### config.mk
export PLATFORM = asap7
export DESIGN_NAME = apb_decode_mux_wdt
export DESIGN_NICKNAME = d
export VERILOG_FILES = /design/src/rtl/apb_mux_pkg.sv /design/src/rtl/apb_wdt_counter.sv /design/src/rtl/apb_decode_mux_wdt.sv
export SDC_FILE = /design/constraint.sdc
export NUM_CORES = 1
export LEC_CHECK = 0
export BUFFER_PORTS_ARGS = -buffer_cell BUFx3_ASAP7_75t_R
export CAP_MARGIN = 20
export CORE_ASPECT_RATIO = 1.4
export CORE_MARGIN = 1
export CORE_UTILIZATION = 43
export CORNER = TC
export DETAILED_ROUTE_END_ITERATION = 12
export PLACE_DENSITY = 0.9
export SLEW_MARGIN = 20
export SYNTH_ARGS = -nofsm -noshare
export SYNTH_HDL_FRONTEND = slang
export SYNTH_SLANG_ARGS = --single-unit
export TNS_END_PERCENT = 20
### constraint.sdc
# times in ps, capacitances in fF
create_clock -name PCLK -period 365 [get_ports PCLK]
set_input_delay 18.25 -clock PCLK [delete_from_list [all_inputs] [get_ports PCLK]]
set_output_delay 18.25 -clock PCLK [all_outputs]
set_load 10 [all_outputs]
### src/rtl/apb_mux_pkg.sv
// apb_mux_pkg: shared types and the priority decoder for the APB decode/response mux
package apb_mux_pkg;
    localparam int MAX_SLAVES = 256;
    localparam int PDATA_MAX  = 32;
    typedef enum logic [1:0] {IDLE, ACCESS, UNMAPPED, ABORT} state_t;
    typedef struct packed {
        logic [PDATA_MAX-1:0] prdata;
        logic                 pready;
        logic                 pslverr;
    } apb_rsp_t;
    typedef struct packed {
        logic       found;
        logic [7:0] idx;
    } dec_t;
    function automatic int idx_w(input int n);
        return (n > 1) ? $clog2(n) : 1;
    endfunction
    function automatic dec_t lowest_hit(input logic [MAX_SLAVES-1:0] hit);
        dec_t d;
        d = '{found: 1'b0, idx: 8'd0};
        for (int i = MAX_SLAVES - 1; i >= 0; i--)
            if (hit[i]) d = '{found: 1'b1, idx: 8'(i)};
        return d;
    endfunction
endpackage

### src/rtl/apb_wdt_counter.sv
// apb_wdt_counter: saturating access-phase cycle counter that flags expiry at TMO_CYCLES-1
module apb_wdt_counter #(
    parameter int TMO_CYCLES = 255
)(
    input  logic clk,
    input  logic rst,
    input  logic en,
    input  logic clr,
    output logic expire
);
    localparam int CW = (TMO_CYCLES > 1) ? $clog2(TMO_CYCLES) : 1;
    logic [CW-1:0] cnt_q, cnt_d;
    always_comb cnt_d = clr ? '0 : (en && cnt_q != '1) ? cnt_q + 1'b1 : cnt_q;
    always_ff @(posedge clk) cnt_q <= rst ? '0 : cnt_d;
    assign expire = (TMO_CYCLES != 0) && (cnt_q == CW'(TMO_CYCLES - 1));
endmodule

### src/rtl/apb_decode_mux_wdt.sv
// apb_decode_mux_wdt: APB address decoder/response mux with access watchdog, unmapped error and error counter
module apb_decode_mux_wdt
    import apb_mux_pkg::*;
#(
    parameter int PADDR_SIZE = 16,
    parameter int PDATA_SIZE = 8,
    parameter int SLAVES     = 8,
    parameter int TMO_CYCLES = 255,
    parameter int ERRCNT_W   = 8
)(
    input  logic                                 PCLK,
    input  logic                                 PRESET,
    input  logic                                 MST_PSEL,
    input  logic                                 MST_PENABLE,
    input  logic [PADDR_SIZE-1:0]                MST_PADDR,
    output logic [PDATA_SIZE-1:0]                MST_PRDATA,
    output logic                                 MST_PREADY,
    output logic                                 MST_PSLVERR,
    input  logic [SLAVES-1:0][PADDR_SIZE-1:0]    slv_addr,
    input  logic [SLAVES-1:0][PADDR_SIZE-1:0]    slv_mask,
    output logic [SLAVES-1:0]                    SLV_PSEL,
    input  logic [SLAVES-1:0][PDATA_SIZE-1:0]    SLV_PRDATA,
    input  logic [SLAVES-1:0]                    SLV_PREADY,
    input  logic [SLAVES-1:0]                    SLV_PSLVERR,
    output logic                                 tmo_o,
    output logic [idx_w(SLAVES)-1:0]             tmo_idx_o,
    output logic [ERRCNT_W-1:0]                  err_cnt_o,
    input  logic                                 err_clr_i
);
    localparam int IW = idx_w(SLAVES);
    state_t            state_q, state_d;
    logic [IW-1:0]     idx_q, idx_d, tmo_idx_q, tmo_idx_d;
    logic [ERRCNT_W-1:0] err_cnt_q, err_cnt_d;
    logic [SLAVES-1:0] hit;
    dec_t              dec;
    apb_rsp_t          rsp;
    logic              setup, wdt_en, wdt_clr, wdt_exp, err_inc;
    assign setup = MST_PSEL & ~MST_PENABLE;
    always_comb begin
        for (int i = 0; i < SLAVES; i++)
            hit[i] = ((MST_PADDR ^ slv_addr[i]) & slv_mask[i]) == '0;
        dec = lowest_hit(MAX_SLAVES'(hit));
    end
    apb_wdt_counter #(.TMO_CYCLES(TMO_CYCLES)) u_wdt (
        .clk    (PCLK),
        .rst    (PRESET),
        .en     (wdt_en),
        .clr    (wdt_clr),
        .expire (wdt_exp)
    );
    always_comb begin
        state_d  = state_q;
        idx_d    = idx_q;
        SLV_PSEL = '0;
        rsp      = '0;
        wdt_en   = 1'b0;
        case (state_q)
            ACCESS: begin
                SLV_PSEL[idx_q] = 1'b1;
                rsp = '{prdata: PDATA_MAX'(SLV_PRDATA[idx_q]), pready: SLV_PREADY[idx_q],
                        pslverr: SLV_PSLVERR[idx_q]};
                if (!MST_PSEL || (MST_PENABLE && SLV_PREADY[idx_q]))
                    state_d = IDLE;
                else if (MST_PENABLE) begin
                    wdt_en = 1'b1;
                    if (wdt_exp) state_d = ABORT;
                end
            end
            UNMAPPED: begin
                rsp.pready  = MST_PENABLE;
                rsp.pslverr = MST_PENABLE;
                if (MST_PENABLE || !MST_PSEL) state_d = IDLE;
            end
            ABORT: begin
                rsp.pready  = 1'b1;
                rsp.pslverr = 1'b1;
                state_d     = IDLE;
            end
            default: ;
        endcase
        // a setup phase re-decodes and selects the winner in the same cycle
        if (setup && (state_q == IDLE || state_q == ACCESS)) begin
            SLV_PSEL = '0;
            SLV_PSEL[IW'(dec.idx)] = dec.found;
            idx_d   = IW'(dec.idx);
            state_d = dec.found ? ACCESS : UNMAPPED;
        end
    end
    assign wdt_clr     = setup | (state_q == IDLE);
    assign MST_PREADY  = rsp.pready & ~PRESET;
    assign MST_PSLVERR = rsp.pslverr;
    assign MST_PRDATA  = rsp.prdata[PDATA_SIZE-1:0];
    assign tmo_o       = state_q == ABORT;
    assign tmo_idx_o   = tmo_idx_q;
    assign err_cnt_o   = err_cnt_q;
    assign err_inc     = MST_PSEL & MST_PENABLE & MST_PREADY & MST_PSLVERR;
    always_comb begin
        tmo_idx_d = (state_q == ABORT) ? idx_q : tmo_idx_q;
        err_cnt_d = err_clr_i ? '0 : (err_inc && err_cnt_q != '1) ? err_cnt_q + 1'b1 : err_cnt_q;
    end
    always_ff @(posedge PCLK) begin
        if (PRESET) begin
            state_q   <= IDLE;
            idx_q     <= '0;
            tmo_idx_q <= '0;
            err_cnt_q <= '0;
        end else begin
            state_q   <= state_d;
            idx_q     <= idx_d;
            tmo_idx_q <= tmo_idx_d;
            err_cnt_q <= err_cnt_d;
        end
    end
endmodule

== Yosys cells after proc, flatten, opt, wreduce, memory -nomap -nowiden ==
Cells that the tools add are included.
W data, S select, Z words.

* Order comparisons: 4
* Mux-type cells: 32
* Reductions and logical operators: 23
* Bitwise operators: 25
* Add/sub/neg operators: 2
* Eq/ne operators: 9

{| class="wikitable"
|+ Operators by type and width
! cell !! count
|-
| $and A16 B16 Y16 || 8
|-
| $logic_not A16 Y1 || 8
|-
| $xor A16 B16 Y16 || 8
|-
| $mux W9 || 8
|-
| $mux W8 || 4
|-
| $bmux W8 S3 || 1
|-
| $add A8 B1 Y8 const B || 2
|-
| $ne A8 B8 Y1 const B || 2
|-
| $mux W2 || 6
|-
| $pmux W2 S3 || 2
|-
| $and A8 B8 Y8 || 1
|-
| $eq A8 B8 Y1 const B || 1
|-
| $lt A3 B4 Y1 const B || 2
|-
| $mux W1 || 7
|-
| $bmux W1 S3 || 2
|-
| $demux W1 S3 || 2
|-
| $ge A3 B1 Y1 const B || 2
|-
| $logic_and A1 B1 Y1 || 6
|-
| $and A1 B1 Y1 || 5
|-
| $eq A2 B2 Y1 const B || 2
|-
| $ne A4 B2 Y1 const B || 1
|-
| $ne A4 B3 Y1 const B || 1
|-
| $reduce_and A4 Y1 || 1
|-
| $reduce_bool A4 Y1 || 1
|-
| 8 further kinds || 12
|}

* Word-level logic and storage cells: 100
* Input port bits: 357
* Output and inout bits: 30
* Register bits: 24

== Depth between registers and ports, before layout ==
Gate-level depths: netlist of the first run.

* Word-level depth: 17
* Depth in mapped cells: 9
* Depth with buffers taken out: 7

== Modules after synthesis ==
Synthesis of the first run repeated with hierarchy kept, for this count alone.

* Cell total of the unflattened synthesis: 543
* Area total of the unflattened synthesis: 67.272 um^2

{| class="wikitable"
|+ Modules (own cells, without submodules)
! module !! area each (um^2) !! seq. area each (um^2) !! instances !! cells each
|-
| apb_decode_mux_wdt || 61.761 || 4.666 || 1 || 501
|-
| apb_wdt_counter || 5.511 || 2.333 || 1 || 42
|}

== Worst setup path after synthesis of the first run ==
OpenSTA, ideal clock, no wires.

* Kind: register to register
* From: register idx_q[2]
* To: register u_wdt.cnt_q[4]
* Path buffers: 1
* Required time: 345.9 ps
* Arrival: 327.0 ps
* Cell stages (with the launch flop): 9
* Period minus slack after synthesis: 346.1 ps
* Setup slack: 18.9 ps
* Setup time: 19.1 ps
* Path through: DFFHQNx1 BUFx6f AND2x4 AND2x4 AO222x2 OR4x1 OR4x1 XOR2x2 AND2x2

* Word-level cells in the longest chain between the ends: 7

{| class="wikitable"
|+ Ends and longest elaborated chain
! what !! RTL line !! source
|-
| start, declared || apb_decode_mux_wdt.sv:32 || <nowiki>logic [IW-1:0] idx_q, idx_d, tmo_idx_q, tmo_idx_d;</nowiki>
|-
| start signal, assigned || apb_decode_mux_wdt.sv:109 || <nowiki>idx_q <= idx_d;</nowiki>
|-
| $bmux W1 S3 || apb_decode_mux_wdt.sv:62 || <nowiki>if (!MST_PSEL || (MST_PENABLE && SLV_PREADY[idx_q]))</nowiki>
|-
| $mux W1 (implied by the code) || apb_decode_mux_wdt.sv:62 ||
|-
| $logic_and A1 B1 Y1 || apb_decode_mux_wdt.sv:62 ||
|-
| $logic_or A1 B1 Y1 || apb_decode_mux_wdt.sv:62 ||
|-
| $mux W1 || apb_decode_mux_wdt.sv:62 ||
|-
| $mux W1 || apb_decode_mux_wdt.sv:57 || <nowiki>case (state_q)</nowiki>
|-
| $logic_and A1 B1 Y1 || apb_wdt_counter.sv:13 || <nowiki>always_comb cnt_d = clr ? '0 : (en && cnt_q != '1) ? cnt_q + 1'b1 : cnt_q;</nowiki>
|-
| end signal, assigned || apb_wdt_counter.sv:14 || <nowiki>always_ff @(posedge clk) cnt_q <= rst ? '0 : cnt_d;</nowiki>
|-
| end, declared || apb_wdt_counter.sv:12 || <nowiki>logic [CW-1:0] cnt_q, cnt_d;</nowiki>
|}

No other way between the ends. The select of a mux whose other input is x is not followed.
A chain may end at the register's enable or synchronous reset.

== Worst setup path after layout of the first run ==
* From: register idx_q[0]
* To: output port MST_PRDATA[5]

* Word-level cells in the longest chain between the ends: 3

{| class="wikitable"
|+ Ends and longest elaborated chain
! what !! RTL line !! source
|-
| $bmux W8 S3 || apb_decode_mux_wdt.sv:60 || <nowiki>rsp = '{prdata: PDATA_MAX'(SLV_PRDATA[idx_q]), pready: SLV_PREADY[idx_q],</nowiki>
|-
| $mux W8 (implied by the code) || apb_decode_mux_wdt.sv:60 ||
|-
| $mux W8 || apb_decode_mux_wdt.sv:57 ||
|-
| end, declared || apb_decode_mux_wdt.sv:16 || <nowiki>output logic [PDATA_SIZE-1:0] MST_PRDATA,</nowiki>
|}

No other way between the ends. The select of a mux whose other input is x is not followed.

==> results.yml, run 1 <==
routing:
  drcViolationCount: 0
  routed_via_density: 7.12
  drtIter0Drc: 119
  antenna_left: 0
  wl_per_cell_um: 2.68
  routed_wl_um: 2580
  vias: 6838
  drtPass1Iterations: 4
sta:
  hold_viol_final: 0
  rsz0062_at_grt: "true"
  fin_crit_ps: 364
  max_clock_freq_mhz: 2740
  whs_ps: 2.78
  max_slew.worst_pin.slew_ps: 111
  clock_skew_ps: 3.76
  tns_ps: 0
  worst_slack_ps: 0.585
  relSlewSlack_pct: 65.4
  fin_crit_sh_pct: 99.8
  setup_viol: 0
  slew_viol_final: 0
layout:
  diodes: 0
  final_cells: 961
  drive_gt1_share_pct: 71.2
  area_growth_syn_to_layout_pct: 59.2
  fin_nets: 1215
  nFillCells: 736
synthesis:
  yosysUniqueCellTypes: 34
  yosys.area.top_type_share_pct: 33.4
  ys_top_cells_by_area: "XOR2x2, AOI22x1, DFFHQNx1, AO221x1, AND3x1"
  ys_seq_elements: 24
  synthCells: 475
  yosys_warnings: 1
  yosysSeqAreaShare_pct: 11.1
  synth_flop_cell: "DFFHQNx1"
  synth_top_cell_by_area: "XOR2x2"
  syn-cell-area_um2: 62.9
  syn_avg_cell_area_um2: 0.133
  synth_fp_nets: 832
  synthArstFlopShare_pct: 0
global_routing:
  first_global_vias: 6928
  grt_first_pass_wirelength_um: 3720
  groute.usage.overall_pct: 15.1
  gr-total-overflow: 0
  grt_max_degree: 18
placement:
  routabilityCongestion: 0.638
  place_ws_ps: 1.38
  placed_cells: 950
  port_buffers: 386
  dp_hpwl_um: 2360
clock_network:
  clock_sinks: 24
  clk_path_buf_depth: 2
  numCtsBuffers: 3
  htree_levels: 1
  cts_tree: "done"
  clkTransAtPathRegs_ps: 27
  clk_latency_ps: 55
  cts_root_buf: "BUFx4"
status:
  outcome: "completed"
worst_setup_path:
  crit_type: "flip-flop to output port"
  cp_max_fo: 9
  arrival_ps: 346
  crit_required_ps: 347
  crit_path_top_delay_cell: "DFFHQNx2"
  cp_slowest_stage_delay_ps: 78
  startpoint_type: "flip-flop"
  path_cells: "BUFx6f > AND3x1 > BUFx6f > AO32x1 > AO221x1 > AO221x1 > OA21x2 > BUFx6f"
  cp-end-kind: "output port"
  crit_path_frequent_cell: "BUFx6f"
power_and_ir_drop:
  leakage_nw: 96.8
  ir_drop_mv: 2.94
  p_per_area_nw_per_um2: 3620
floorplanning:
  io_pins: 387
  dieArea_um2: 199
  core_um2: 143
  die_width_um: 12.2
  start_util_pct: 44.2
  rows: 52
  die_height_um: 16.3
flow_run:
  drv_cap: 0
min_path:
  hold_path.class: "primary input to flip-flop"
-- kinds of logic after synthesis --
kind of cell | synth area share (%)
simple gates | 16.5
compound gates | 33.2
xor+xnor | 34.1
flops | 11.1
buf+inv | 4.98
-- registers in the layout (all words and copies together) (netlist names) --
| register | cells |
|---|---|
| err_cnt_o | 8 |
| idx_q | 3 |
| state_q | 2 |
| tmo_idx_o | 3 |
| u_wdt.cnt_q | 8 |
-- synth_stat cells, drive strengths merged (6+ instances only) --
cell      n
AO222     9
OA211     9
AOI21     6
OR4       7
DFFHQN   24
NAND2    20
OR3       9
INV      26
AO221    15
XOR2    131
OA21     17
BUF      25
AO32     15
AND4     13
AND2     22
AND3     20
NOR2      9
AO21     12
AO22     12
AOI22    52
-- worst paths after layout --
check / cells past startpoint / endpoint / slack, ps / start
worst min-delay path: 3 / err_cnt_o[4] / 3 / err_clr_i
worst min register to register: 1 / err_cnt_o[5] / 60 / err_cnt_o[5]
worst max register to register: 8 / u_wdt.cnt_q[4] / 4 / idx_q[2]
worst max-delay path: 8 / MST_PRDATA[5] / 0.6 / idx_q[0]
-- layer usage --
metal | vias up | GRT usage, % | wire length (um)
M7 | - | 0 | 0
M6 | 0 | 0 | 0
M5 | 0 | 9.68 | 321
M4 | 234 | 10.2 | 435
M3 | 684 | 29.5 | 1150
M2 | 3377 | 25.2 | 671
M1 | 2543 | - | -
-- worst max-delay path: cells and delay by family, from the launching register on --
kind	cells	cell delay (ps)
AND/OR/NAND/NOR	1	21
buffers and inverters	3	72
flip-flops	1	78
AO/OA/AOI/OAI	4	117
-- through the flow --
| step | utilization [%] | power [W] | cell area [um2] |
|---|---|---|---|
| finish | 70.3 | 0.000363 | 100 |
| floorplan | - | 0.000213 | 62.9 |
| global placement | 69.2 | 0.000317 | 98.7 |
| detailed placement | 69.2 | 0.000320 | 98.7 |
| CTS | 69.8 | 0.000362 | 99.4 |
| global route | 70.3 | 0.000373 | 100 |
-- cell type report --
type	count	area, um2	share of cell area, %
clock buffer	4	0.423	0.422
inverter	26	1.17	1.16
multi-input combinational	400	53.0	52.8
sequential	24	7.03	7.01
tap	104	3.03	3.03
timing repair buffer	403	35.6	35.5
-- where the power goes --
part	internal, W	switching, W	leakage [nW]
Clock	0.0000200	0.0000246	0.495
Combinational	0.000155	0.0000837	91.0
Sequential	0.0000783	0.000000781	5.36
Total	0.000254	0.000109	96.8
-- cell usage in the layout (no fill, tap or decap), drive strengths merged, types with 3 or more instances in the layout --
cell and instances:
OR3 9, AOI211 3, NOR2 9, AOI21 6, AOI221 3, XOR2 131, OAI21 3, NAND2 20
OR2 3, OA21 17, OA211 9, DFFHQN 24, NOR3 3, AO221 15, AO222 9, AOI22 52
OR4 7, AND2 22, AO21 12, AO32 15, INV 26, AND3 20, XNOR2 3, BUF 407
AND4 13, AO22 12
-- repair_timing --
action,4_1_cts,5_1_grt
endpoints found under the setup margin,6,7
hold buffers,2,0
resized for setup,8,7
endpoints found under the hold margin,2,0
setup buffers,0,5
Power figures use the tool's default switching activity.
==> run 2: changes to the inputs <==
--- a/config.mk
+++ b/config.mk
@@ -9,12 +9,14 @@
 export CAP_MARGIN = 20
 export CORE_ASPECT_RATIO = 1.4
 export CORE_MARGIN = 1
-export CORE_UTILIZATION = 43
+export CORE_UTILIZATION = 44
 export CORNER = TC
 export DETAILED_ROUTE_END_ITERATION = 12
 export PLACE_DENSITY = 0.9
 export SLEW_MARGIN = 20
 export SYNTH_ARGS = -nofsm -noshare
 export SYNTH_HDL_FRONTEND = slang
+export SYNTH_HIERARCHICAL = 1
+export SYNTH_MINIMUM_KEEP_SIZE = 0
 export SYNTH_SLANG_ARGS = --single-unit
 export TNS_END_PERCENT = 20
==> results.yml, run 2 <==
routing:
  wl_m4_um: 403
  drcViolationCount: 0
  wl_per_cell_um: 2.40
  vias: 7122
  drtIter0Drc: 133
  drtPass1Iterations: 3
  routed_via_density: 6.83
  wl_m3_um: 1150
  routed_wl_um: 2500
  antenna_left: 0
  wl_m2_um: 666
layout:
  final_common_cell: "BUFx3"
  drive_gt1_share_pct: 71.4
  multi_input_area_um2: 55.7
  nFillCells: 725
  diodes: 0
  layout_common_cells: "BUFx3, XOR2x2, AOI22x1, AND2x2, AO21x1"
  area_growth_syn_to_layout_pct: 56.2
  seq_area_um2: 7.00
  fin_nets: 1294
power_and_ir_drop:
  pwr-share-seq_pct: 20.2
  p_per_area_nw_per_um2: 3810
  p_clk_share_pct: 10.3
  p_switching_w: 0.000125
  total_power_w: 0.000400
  p_int_w: 0.000275
  leakage_nw: 102
  power_frac_comb_pct: 69.5
  ir_drop_mv: 2.48
  sw_frac_of_total_pct: 31.3
placement:
  routabilityCongestion: 0.622
  place_ws_ps: -3.81
  dp_hpwl_um: 2290
  port_buffers: 386
global_routing:
  grt_max_degree: 30
  groute.usage.overall_pct: 14.2
  grt_first_pass_wirelength_um: 3670
  first_global_vias: 7264
  gr-total-overflow: 0
synthesis:
  yosys_warnings: 33
  synthArstFlopShare_pct: 0
  syn_avg_cell_area_um2: 0.124
  yosysMostFrequentCell: "XOR2x2"
  yosysUniqueCellTypes: 35
  synth_top_cell_by_area: "XOR2x2"
  ys_seq_elements: 24
  yosys.area.top_type_share_pct: 29.8
  ys_top_cells_by_area: "XOR2x2, AOI22x1, DFFHQNx1, OA211x2, AO21x1"
  syn-cell-area_um2: 67.3
  synth_fp_nets: 900
  yosysSeqAreaShare_pct: 10.4
  synthCells: 543
  synth_common_cells: "XOR2x2, AOI22x1, AO21x1"
  synth_flop_cell: "DFFHQNx1"
floorplanning:
  rows: 53
  die_height_um: 16.6
  dieArea_um2: 207
  core_um2: 149
  start_util_pct: 45.1
  die_width_um: 12.5
  io_pins: 387
clock_network:
  clk_latency_ps: 54
  htree_levels: 1
  cts_tree: "done"
  clk_path_buf_depth: 2
  cts_root_buf: "BUFx4"
  numCtsBuffers: 3
  clock_sinks: 24
  clkTransAtPathRegs_ps: 27
sta:
  worst_slack_ps: -0.240
  max_clock_freq_mhz: 2740
  clock_skew_ps: 2.75
  rsz0062_at_grt: "true"
  tns_ps: -0.240
  relSlewSlack_pct: 79.0
  fin_crit_ps: 365
  setup_viol: 1
  max_slew.worst_pin.slew_ps: 67.2
  fin_crit_sh_pct: 100
  hold_viol_final: 0
  slew_viol_final: 0
status:
  violations: "setup timing"
  outcome: "finished, violations left"
flow_run:
  drv_cap: 0
worst_setup_path:
  arrival_ps: 407
  crit_required_ps: 407
  cp_max_fo: 8
  startpoint_type: "flip-flop"
  cp-end-kind: "flip-flop"
  crit_type: "flip-flop to flip-flop"
min_path:
  hold_path.class: "primary input to flip-flop"
-- run 2: final timing paths --
kind | endpoint | start | cells past startpoint | slack, ps
min | err_cnt_o[7] | err_clr_i | 4 | 4
max reg2reg | err_cnt_o[7] | idx_q[0] | 11 | -0.2
min reg2reg | u_wdt/cnt_q[7] | u_wdt/cnt_q[7] | 1 | 59
max | err_cnt_o[7] | idx_q[0] | 11 | -0.2
-- run 2: cells by family (layout without fill, tap and decap cells) --
family	Yosys count	after routing	share of synthesized area [%]
AO/OA/AOI/OAI	178	178	31.9
AND/OR/NAND/NOR	143	143	19.4
XOR/XNOR	131	131	31.3
buffers and inverters	67	460	6.94
flip-flops	24	24	10.4
-- run 2: routing by layer --
layer  up-vias  track usage [%]
M7           -                0
M6           2                0
M5           2             9.15
M4         235             10.0
M3         648             27.9
M2        3511             23.3
M1        2724                -
-- run 2: timing repair --
action | CTS | global route
endpoints found under the setup margin | 7 | 17
gates resized for setup | 5 | 13
hold endpoints to repair | 7 | 0
setup buffers | 5 | 2
hold buffers | 4 | 0
pin swaps | 6 | 11
-- run 2: worst max-delay path, cell delays in order (launching register included) --
cell and delay [ps]:
DFFHQNx1 61, BUFx6f 26, BUFx6f 20, BUFx6f 17, NAND2x2 7, OA211x2 34
OR3x1 31, AO21x1 26, AO21x2 32, OR3x2 48, OR3x1 34, AOI211x1 15
-- run 2: final cells by class --
type	count	share of cell area (%)
well taps	106	2.94
multi-input cells	452	53.0
inverters	34	1.44
clock buffers	3	0.291
repair buffers	422	35.6
flip-flops and latches	24	6.66
clock inverters	1	0.0694
-- run 2: through the flow --
stage                     hold slack [ps]  utilization, %  instance area (um2)  std cells
after floorplan                      13.9               -                 67.4        543
after global placement               32.3            69.3                  103       1027
after detailed placement             32.7            69.3                  103       1027
after CTS                            3.07            70.1                  105       1040
after global routing                 2.02            70.5                  105       1042
final                                3.63            70.5                  105       1042
-- run 2: power by group through the flow --
stage	clock [W]	combinational, W	sequential [W]
6_report	0.0000412	0.000278	0.0000808
3_3_place_gp	0	0.000272	0.0000842
2_1_floorplan	0	0.000164	0.0000843
4_1_cts	0.0000415	0.000277	0.0000808
5_1_grt	0.0000444	0.000288	0.0000809
3_5_place_dp	0	0.000275	0.0000843
==> run 3: changes to the inputs <==
--- a/config.mk
+++ b/config.mk
@@ -12,7 +12,8 @@
 export CORE_UTILIZATION = 44
 export CORNER = TC
 export DETAILED_ROUTE_END_ITERATION = 12
-export PLACE_DENSITY = 0.9
+export HOLD_SLACK_MARGIN = 15.0
+export PLACE_DENSITY_LB_ADDON = 0.12
 export SLEW_MARGIN = 20
 export SYNTH_ARGS = -nofsm -noshare
 export SYNTH_HDL_FRONTEND = slang
==> constraint.sdc (replaced) <==
# times in ps, capacitances in fF
create_clock -name PCLK -period 348 [get_ports PCLK]
set_input_delay 17.4 -clock PCLK [delete_from_list [all_inputs] [get_ports PCLK]]
set_output_delay 17.4 -clock PCLK [all_outputs]
set_load 10 [all_outputs]
==> results.yml, run 3 (synthesis gave the netlist of run 2 again) <==
status:
  outcome: "finished, violations left"
  violations: "setup timing"
routing:
  drtIter0Drc: 106
  wl_per_cell_um: 2.46
  vias: 7155
  drtPass1Iterations: 3
  routed_via_density: 6.78
  antenna_left: 0
  routed_wl_um: 2600
  drcViolationCount: 0
floorplanning:
  rows: 53
  dieArea_um2: 207
  die_width_um: 12.5
  die_height_um: 16.6
  start_util_pct: 45.1
  core_um2: 149
  io_pins: 387
placement:
  routabilityCongestion: 0.670
  port_buffers: 386
  dp_hpwl_um: 2330
  place_ws_ps: -13.4
worst_setup_path:
  worstPathBufferInverterCount: 4
  reg2reg_slack_ps: -17
  r2r-end: "u_wdt/cnt_q[5]"
  reg2reg_from: "idx_q[0]"
  crit_path_top_delay_cell: "DFFHQNx1"
  cp_slowest_stage_delay_ps: 61
  crit_type: "flip-flop to flip-flop"
  arrival_ps: 419
  critical_path_depth: 11
  cp-end-kind: "flip-flop"
  crit_required_ps: 401
  cp_max_fo: 7
  rr_worst_depth: 11
  cpLargestDelayFamily: "simple AND/OR/NAND/NOR gates"
  startpoint_type: "flip-flop"
  crit_path_frequent_cell: "BUFx6f"
  path_cells: "BUFx6f > BUFx6f > OA211x2 > OR3x1 > AND5x1 > AND2x2 > INVx2 > OR5x1 > BUFx3 > OR4x1 > AND3x1"
power_and_ir_drop:
  total_power_w: 0.000425
  ir_drop_mv: 2.47
  leakage_nw: 108
  p_per_area_nw_per_um2: 3960
clock_network:
  htree_levels: 1
  clkTransAtPathRegs_ps: 28
  cts_root_buf: "BUFx4"
  clock_sinks: 24
  numCtsBuffers: 3
  clk_latency_ps: 54
  clk_path_buf_depth: 2
  cts_tree: "done"
sta:
  fin_crit_ps: 365
  relSlewSlack_pct: 79.3
  worst_slack_ps: -17.1
  clock_skew_ps: 2.64
  slew_viol_final: 0
  setup_viol: 17
  fin_crit_sh_pct: 105
  max_clock_freq_mhz: 2740
  rsz0062_at_grt: "true"
  hold_viol_final: 0
  max_slew.worst_pin.slew_ps: 66.3
global_routing:
  gr-total-overflow: 0
  grt_max_degree: 32
  grt_first_pass_wirelength_um: 3840
  groute.usage.overall_pct: 14.9
  first_global_vias: 7463
flow_run:
  drv_cap: 0
min_path:
  worstHoldStart: "MST_PSEL"
  hold_path.class: "primary input to flip-flop"
  hold_end: "u_wdt/cnt_q[7]"
  holdPathStages: 4
layout:
  nFillCells: 797
  final_common_cell: "BUFx3"
  seq_area_um2: 7.00
  fin_nets: 1308
  multi_input_area_um2: 55.7
  diodes: 0
  area_growth_syn_to_layout_pct: 59.7
  layout_common_cells: "BUFx3, XOR2x2, AOI22x1, AND2x2, AO21x1"
  drive_gt1_share_pct: 72.0
==> run 3: routing by layer <==
metal  GRT usage (%)  wire length (um)
M7                 0                 0
M6                 0                 0
M5              9.87               306
M4              9.52               415
M3              29.6              1190
M2              24.4               689
==> run 3: per-stage QoR <==
step	area (um2)	hold WS [ps]	utilization, %	instances	TNS, ps
6_report	107	16.5	72.1	1056	-98.2
5_1_grt	107	16.8	72.1	1056	-253
4_1_cts	107	16.6	71.8	1056	-80.3
3_5_place_dp	104	31.8	69.9	1036	-86.4
3_3_place_gp	104	31.1	69.9	1036	-31.1
2_1_floorplan	67.4	13.1	-	543	-17.6
==> run 3: repair_timing <==
item,in CTS,in global routing
setup buffers,5,0
endpoints found under the hold margin,14,0
endpoints found under the setup margin,22,28
gates resized for setup,41,13
pin swaps,19,17
hold buffers,10,0
gates cloned,1,0
==> run 3: cell type report <==
cell class / instances / area share [%]
Sequential cell: 24 / 6.51
Multi-Input combinational cell: 452 / 51.8
Tap cell: 106 / 2.88
Inverter: 34 / 1.52
Clock inverter: 1 / 0.0678
Timing Repair Buffer: 436 / 36.9
Clock buffer: 3 / 0.285
==> run 3: how the worst max path moves through the flow <==
stage | from | to | slack (ps)
CTS | idx_q[0] | u_wdt/cnt_q[5] | -18
global route | idx_q[0] | u_wdt/cnt_q[5] | -23
floorplan | idx_q[0] | u_wdt/cnt_q[7] | -12
finish | idx_q[0] | u_wdt/cnt_q[5] | -17
global placement | idx_q[0] | u_wdt/cnt_q[5] | -8
detailed placement | idx_q[0] | u_wdt/cnt_q[5] | -13
==> run 3: worst reg2reg max path: stages (launching register included) <==
cell and delay, ps:
DFFHQNx1 61, BUFx6f 26, BUFx6f 21, OA211x2 25, OR3x1 18, AND5x1 44
AND2x2 25, INVx2 9, OR5x1 52, BUFx3 29, OR4x1 37, AND3x1 17
==> run 3: report_power, final <==
part | internal, W | switching, W | total, W | leakage (nW)
combinational | 0.000191 | 0.000105 | 0.000297 | 103
sequential | 0.0000836 | 0.00000148 | 0.0000851 | 5.26
clock | 0.0000170 | 0.0000265 | 0.0000434 | 0.435
total | 0.000292 | 0.000133 | 0.000425 | 108
